[src/rtl/sync_pkg.sv]
`timescale 1ns/1ps
`default_nettype none
// ============================================================================
// Module      : sync_pkg
// Description : Shared helpers for the sync_filter synchroniser/glitch filter.
// Revision    : 1.0 - initial release
// ============================================================================
package sync_pkg;

    // Filter counter width: max(1, clog2(FILT)).
    function automatic int cnt_w(input int filt);
        return (filt <= 2) ? 1 : $clog2(filt);
    endfunction

    function automatic bit params_ok(input int w, input int n, input int filt);
        return (w >= 1) && (n >= 2) && (filt >= 1);
    endfunction

endpackage : sync_pkg
`default_nettype wire

[src/rtl/sync_filter_bit.sv]
`timescale 1ns/1ps
`default_nettype none
// ============================================================================
// Module      : sync_filter_bit
// Description : One-bit N-flop synchroniser, FILT-cycle glitch filter and
//               registered rise/fall strobes.
// Revision    : 1.0 - initial release
// ============================================================================
module sync_filter_bit
    import sync_pkg::*;
#(
    parameter int   N       = 2,
    parameter int   FILT    = 4,
    parameter logic RST_VAL = 1'b0
) (
    input  logic clk,
    input  logic rst,
    input  logic d,
    output logic q,
    output logic rise,
    output logic fall
);

    localparam int                 c_cnt_w   = cnt_w(FILT);
    localparam logic [c_cnt_w-1:0] c_cnt_max = c_cnt_w'(FILT - 1);

    (* ASYNC_REG = "TRUE" *) logic [N-1:0] r_sync;

    logic [c_cnt_w-1:0] r_cnt;
    logic               r_q;
    logic               r_rise;
    logic               r_fall;
    logic               w_s;
    logic               w_diff;
    logic               w_expire;

    // Pure flop chain: nothing may sit between stages.
    always_ff @(posedge clk) begin
        if (rst) begin
            r_sync <= {N{RST_VAL}};
        end else begin
            r_sync <= {r_sync[N-2:0], d};
        end
    end

    assign w_s      = r_sync[N-1];
    assign w_diff   = w_s ^ r_q;
    assign w_expire = w_diff && (r_cnt == c_cnt_max);

    // Counter clears whenever s agrees with q, so short excursions never add up.
    always_ff @(posedge clk) begin
        if (rst) begin
            r_q    <= RST_VAL;
            r_cnt  <= '0;
            r_rise <= 1'b0;
            r_fall <= 1'b0;
        end else begin
            r_rise <= w_expire &  w_s;
            r_fall <= w_expire & ~w_s;
            if (!w_diff || w_expire) begin
                r_cnt <= '0;
            end else begin
                r_cnt <= r_cnt + 1'b1;
            end
            if (w_expire) begin
                r_q <= w_s;
            end
        end
    end

    assign q    = r_q;
    assign rise = r_rise;
    assign fall = r_fall;

endmodule : sync_filter_bit
`default_nettype wire

[src/rtl/sync_filter.sv]
`timescale 1ns/1ps
`default_nettype none
// ============================================================================
// Module      : sync_filter
// Description : W independent synchronised, glitch-filtered level inputs with
//               registered edge strobes and a combined change flag.
// Revision    : 1.0 - initial release
// ============================================================================
module sync_filter
    import sync_pkg::*;
#(
    parameter int           W       = 1,
    parameter int           N       = 2,
    parameter int           FILT    = 4,
    parameter logic [W-1:0] RST_VAL = '0
) (
    input  logic         clk,
    input  logic         rst,
    input  logic [W-1:0] d,
    output logic [W-1:0] q,
    output logic [W-1:0] rise,
    output logic [W-1:0] fall,
    output logic         chg
);

    generate
        if (!params_ok(W, N, FILT)) begin : g_param_err
            $error("sync_filter: requires W >= 1, N >= 2, FILT >= 1");
        end
    endgenerate

    generate
        for (genvar i = 0; i < W; i++) begin : g_bit
            sync_filter_bit #(
                .N       (N),
                .FILT    (FILT),
                .RST_VAL (RST_VAL[i])
            ) u_bit (
                .clk  (clk),
                .rst  (rst),
                .d    (d[i]),
                .q    (q[i]),
                .rise (rise[i]),
                .fall (fall[i])
            );
        end
    endgenerate

    // Built only from registered strobes, so it carries the same timing.
    assign chg = |(rise | fall);

endmodule : sync_filter
`default_nettype wire
[config.mk]
export PLATFORM = ihp-sg13g2
export DESIGN_NAME = sync_filter
export DESIGN_NICKNAME = d
export VERILOG_FILES = /design/src/rtl/sync_pkg.sv /design/src/rtl/sync_filter_bit.sv /design/src/rtl/sync_filter.sv
export SDC_FILE = /design/constraint.sdc
export NUM_CORES = 1
export LEC_CHECK = 0
export BUFFER_PORTS_ARGS = -buffer_cell sg13g2_buf_4
export CAP_MARGIN = 25
export CORE_AREA = 18 18 81 84
export DETAILED_ROUTE_END_ITERATION = 10
export DIE_AREA = 0 0 99 102
export SLEW_MARGIN = 10
export SYNTH_ARGS = -nofsm -noshare
export SYNTH_HDL_FRONTEND = slang
export SYNTH_SLANG_ARGS = --single-unit
[constraint.sdc]
create_clock -name clk -period 0.8 [get_ports clk]
set_input_delay 0.12 -clock clk [delete_from_list [all_inputs] [get_ports clk]]
set_output_delay 0.12 -clock clk [all_outputs]
set_load 0.01 [all_outputs]
==> results.yml, run 1 <==
setup_path:
  reg2reg_depth: 3
  crit_chain: "or2_1, buf_4"
  cp_data_arrival_time_ns: 0.51
  crit_family: "flip-flops"
  cp_num_cells: 2
  reg2reg_slack_ns: 0.18
  crit_buf_inv: 1
  critical_path_class: "reg2out"
  worstSetupEndpointType: "output pin"
  critPathMaxStageDelay_ns: 0.18
  r2r_start: "g_bit[0].u_bit.q"
  worstPathMaxFanout: 2
  timing.rr.end: "g_bit[0].u_bit.r_cnt[0]"
  cp.required_ns: 0.68
  startpoint_type: "flip-flop"
  worst_path_max_delay_cell: "dfrbpq_1"
clock_network:
  htree_levels: 1
  clock-sinks: 7
  cts_hold_buf: 0
  cts-root-buf: "buf_2"
  cts_buffers: 3
  cts_tree: "built"
  cts.clk_slew.worst_paths_ns: 0.05
  ctsResizeCount: 0
  postCtsSetupBuffers: 0
  clk_latency_ns: 0.15
  cts_max_path_buffers: 2
run_status:
  outcome: "complete, no violations"
detailed_routing:
  drc: 0
  drt-total-wl_um: 642
  wl_metal2_um: 300
  wl_metal4_um: 5
  ant_nets: 0
  post_drt_wl_per_cell_um: 16.5
  wl_metal3_um: 336
  dr.pass1.iters: 2
  drt_iter0_drc: 16
  topRoutingLayerUsed: "Metal4"
  via_count: 173
  vias_per_cell: 4.44
finish:
  layout_common_cells: "7 x dfrbpq_1, 7 x tiehi, 6 x buf_4"
  drive_above_1_share: 0.282
  areaGrowthSynthToFinish_pct: 32.7
  antenna_cells: 0
  fillers: 296
  nets: 43
yosys:
  ys_types: 13
  synth-seq-cells: 7
  yosysSeqAreaShare: 0.687
  yosys_warnings: 1
  syn_area_um2: 499
  synth_area_per_cell_um2: 21.7
  postSynthCellCount: 23
pwr:
  p_leak_nw: 210
  p_per_area_nw_per_um2: 980
  irDropWorstVdd_uv: 3090
  fin_total_pwr_uw: 649
floorplanning:
  pin_count: 7
  die_w_um: 99
  floorplan.rows: 17
  taps: 0
  coreArea_um2: 4010
  dieArea_um2: 10100
  die_y_um: 102
  start_util: 0.124
job:
  drv_cap: 0
global_route:
  grt_pass1_vias: 186
  overflow: 0
  antenna_found_initial: 0
  grt_pass1_wl_um: 1120
  grt_max_degree: 7
  track_usage: 0.0115
placement:
  gp_congestion: 0.482
  portBuffers: 6
  dp_slack_ns: 0.197
timing:
  rsz0062_at_grt: "no"
  fin_worst_skew_ns: 0.00382
  worst-slew-pin-transition_ns: 0.0945
  setup_viol: 0
  timing.final.crit_share: 0.785
  fin_crit_ns: 0.628
  drv_slew: 0
  drv_fanout: 0
  fin_setup_tns_ns: 0
  slew_headroom: 0.962
  hold_slack_ns: 0.115
  max_freq_mhz: 1590
  hold_viol_final: 0
  setup_ws_ns: 0.172
worst_hold_path:
  min_from: "rst"
  min_path_cells: 2
  whs_endpoint: "g_bit[0].u_bit.r_sync[1]"
  worstHoldPathType: "in2reg"
[flip-flops by register name (all words and copies together) (netlist names)]
register	count
g_bit.u_bit.fall	1
g_bit.u_bit.q	1
g_bit.u_bit.r_cnt	2
g_bit.u_bit.r_sync	2
g_bit.u_bit.rise	1
[logic make-up (layout without fill, tap and decap cells)]
family,after synthesis,count (layout),synth area share
AND/OR/NAND/NOR,12,12,0.222
flip-flops,7,7,0.687
AO/OA/AOI/OAI,2,2,0.0473
other,1,7,0.0145
XOR/XNOR,1,1,0.0291
buffers and inverters,0,10,0
[synthesized netlist by cell type (all sizes together)]
| cell type | count | area share |
|---|---|---|
| dfrbpq | 7 | 0.69 |
| nor2b | 3 | 0.055 |
| a21oi | 2 | 0.047 |
| nand2 | 2 | 0.029 |
| nand2b | 2 | 0.047 |
| nor3 | 2 | 0.036 |
| and2 | 1 | 0.018 |
| nand3 | 1 | 0.018 |
| or2 | 1 | 0.018 |
| tiehi | 1 | 0.015 |
| xor2 | 1 | 0.029 |
[layout make-up]
class	count	area [um^2]	area share
sequential	7	343	0.518
tie	7	50.8	0.0767
multi-input combinational	15	149	0.225
clock inverter	1	5.44	0.00822
timing repair buffer	6	87.1	0.132
clock buffer	3	27.2	0.0411
[worst max path at each step]
stage	from	end	slack [ns]
CTS	g_bit[0].u_bit.rise	chg	0.16
floorplan	g_bit[0].u_bit.q	g_bit[0].u_bit.r_cnt[0]	0.21
global route	g_bit[0].u_bit.q	g_bit[0].u_bit.r_cnt[0]	0.11
detailed placement	g_bit[0].u_bit.q	g_bit[0].u_bit.r_cnt[0]	0.20
global placement	g_bit[0].u_bit.q	g_bit[0].u_bit.r_cnt[0]	0.20
finish	g_bit[0].u_bit.rise	chg	0.17
[through the flow]
stage / cells / util / cell area (um^2)
4_1_cts: 39 / 0.165 / 662
2_1_floorplan: 29 / - / 543
6_report: 39 / 0.165 / 662
3_5_place_dp: 35 / 0.157 / 630
3_3_place_gp: 35 / 0.157 / 630
5_1_grt: 39 / 0.165 / 662
[per-layer routing]
| layer | vias up | GRT usage |
|---|---|---|
| Metal4 | 0 | 0 |
| Metal2 | 66 | 0.0235 |
| Metal3 | 2 | 0.0223 |
| Metal1 | 105 | - |
| Metal5 | - | 0 |
[power by group]
group	internal, mW	switching [mW]
Clock	0.0776	0.0739
Combinational	0.00899	0.00783
Sequential	0.478	0.00211
Power figures use the tool's default switching activity.
==> run 2, diff against run 1 <==
--- a/config.mk
+++ b/config.mk
@@ -5,6 +5,7 @@
 export SDC_FILE = /design/constraint.sdc
 export NUM_CORES = 1
 export LEC_CHECK = 0
+export ABC_AREA = 1
 export BUFFER_PORTS_ARGS = -buffer_cell sg13g2_buf_4
 export CAP_MARGIN = 25
 export CORE_AREA = 18 18 81 84
==> results.yml, run 2 <==
job:
  drv_cap: 0
timing:
  hold_viol_final: 0
  timing.final.crit_share: 0.788
  fin_crit_ns: 0.630
  max_freq_mhz: 1590
  drv_slew: 0
  fin_worst_skew_ns: 0.00598
  slew_headroom: 0.951
  worst-slew-pin-transition_ns: 0.122
  rsz0062_at_grt: "no"
  setup_viol: 0
  fin_setup_tns_ns: 0
  hold_slack_ns: 0.110
  setup_ws_ns: 0.170
  drv_fanout: 0
setup_path:
  r2r_start: "g_bit[0].u_bit.q"
  critical_path_class: "reg2out"
  reg2reg_slack_ns: 0.22
  cp.required_ns: 0.68
  cp_data_arrival_time_ns: 0.51
  worstSetupStartpoint: "g_bit[0].u_bit.rise"
  critPathMaxStageDelay_ns: 0.18
  worst_path_max_delay_cell: "dfrbpq_1"
  crit_path_end: "chg"
  crit_family: "flip-flops"
  timing.rr.end: "g_bit[0].u_bit.fall"
  worstSetupEndpointType: "output pin"
  reg2reg_depth: 2
  worstPathMaxFanout: 2
  crit_buf_inv: 1
  startpoint_type: "flip-flop"
  crit_chain: "or2_1, buf_4"
  cp_num_cells: 2
floorplanning:
  coreArea_um2: 4010
  start_util: 0.126
  pin_count: 7
  die_y_um: 102
  dieArea_um2: 10100
  floorplan.rows: 17
  taps: 0
  die_w_um: 99
placement:
  portBuffers: 6
  place_inst: 38
  dp_slack_ns: 0.223
  gp_congestion: 0.456
  placed_cell_area_um2: 637
detailed_routing:
  drt_iter0_drc: 12
  via_count: 185
  dr.pass1.iters: 2
  vias_per_cell: 4.40
  drt-total-wl_um: 721
  ant_nets: 0
  post_drt_wl_per_cell_um: 17.2
  drc: 0
yosys:
  yosys.area.top_type_share: 0.677
  yosysTopAreaCell: "dfrbpq_1"
  yosys_warnings: 1
  synth_area_leaders: "dfrbpq_1 68%, nor3_1 5.4%, nand2_1 4.3%, nand2_2 4.3%, nor2_1 4.3%"
  synthMostInstantiatedCell: "dfrbpq_1"
  postSynthCellCount: 26
  ys_types: 11
  syn_area_um2: 506
  synth_area_per_cell_um2: 19.5
  synth_ff_type: "dfrbpq_1"
  synth_commonest_cells: "7 x dfrbpq_1, 3 x nand2_1, 3 x nor2_1, 3 x nor3_1"
  yosysSeqAreaShare: 0.677
  synth-seq-cells: 7
clock_network:
  cts_buffers: 3
  clk_latency_ns: 0.15
  cts_max_path_buffers: 2
  cts-root-buf: "buf_2"
  cts.clk_slew.worst_paths_ns: 0.05
  clock-sinks: 7
  cts_hold_buf: 0
  htree_levels: 1
  cts_tree: "built"
  postCtsSetupBuffers: 0
  ctsResizeCount: 0
pwr:
  irDropWorstVdd_uv: 4080
  fin_total_pwr_uw: 654
  p_per_area_nw_per_um2: 976
  p_leak_nw: 210
finish:
  top_regs: "g_bit.u_bit.r_cnt x2, g_bit.u_bit.r_sync x2"
  final_cells: 42
  areaGrowthSynthToFinish_pct: 32.3
  final_util: 0.167
  layout_common_cells: "7 x dfrbpq_1, 7 x tiehi, 6 x buf_4"
  drive_above_1_share: 0.262
  fin_area_um2: 670
  nets: 46
  antenna_cells: 0
worst_hold_path:
  worstHoldPathType: "in2reg"
global_route:
  grt_pass1_vias: 199
  grt_max_degree: 7
  overflow: 0
  antenna_found_initial: 0
  track_usage: 0.0125
  grt_pass1_wl_um: 1140
run_status:
  outcome: "complete, no violations"
## run 2: changes by cell type in the layout (fill, tap and decap cells not counted), sizes merged, moves of 2 or more
| cell | delta |
|---|---|
| nand2b | -2 |
| inv | +2 |
| a21oi | -2 |
| nand2 | +3 |
| nor2 | +3 |
## run 2: cells by family after synthesis
logic type | Yosys count | synth area share
other | 1 | 0.0143
buffers and inverters | 2 | 0.0215
xor gates and xnor gates | 1 | 0.0287
DFF | 7 | 0.677
and+or+nand+nor | 15 | 0.258
## run 2: power breakdown
part / internal, mW / switching, mW
sequential: 0.478 / 0.00226
clock: 0.0777 / 0.0781
combinational: 0.00854 / 0.00892
## run 2: cell type report
| cell class | count | area, um^2 |
|---|---|---|
| fillers | 295 | 3340 |
| clock inverters | 1 | 5.44 |
| inverters | 2 | 10.9 |
| flip-flops and latches | 7 | 343 |
| repair buffers | 6 | 87.1 |
| clock buffers | 3 | 27.2 |
| tie cells | 7 | 50.8 |
| multi-input cells | 16 | 145 |
## run 2: how the worst min path moves through the flow
stage	depth (start not counted)	start	end	slack (ns)
floorplan	1	rst	g_bit[0].u_bit.r_sync[0]	0.17
global placement	1	g_bit[0].u_bit.r_sync[0]	g_bit[0].u_bit.r_sync[1]	0.25
detailed placement	1	g_bit[0].u_bit.r_sync[0]	g_bit[0].u_bit.r_sync[1]	0.25
CTS	2	rst	g_bit[0].u_bit.r_sync[1]	0.10
global route	2	rst	g_bit[0].u_bit.r_sync[1]	0.09
finish	2	rst	g_bit[0].u_bit.r_sync[1]	0.11
## run 2: per-layer routing
layer / track usage / vias to the layer above / wire length (um)
Metal1: - / 112 / -
Metal2: 0.0244 / 73 / 357
Metal3: 0.0253 / 0 / 363
Metal4: 0 / 0 / 0
Metal5: 0 / - / 0
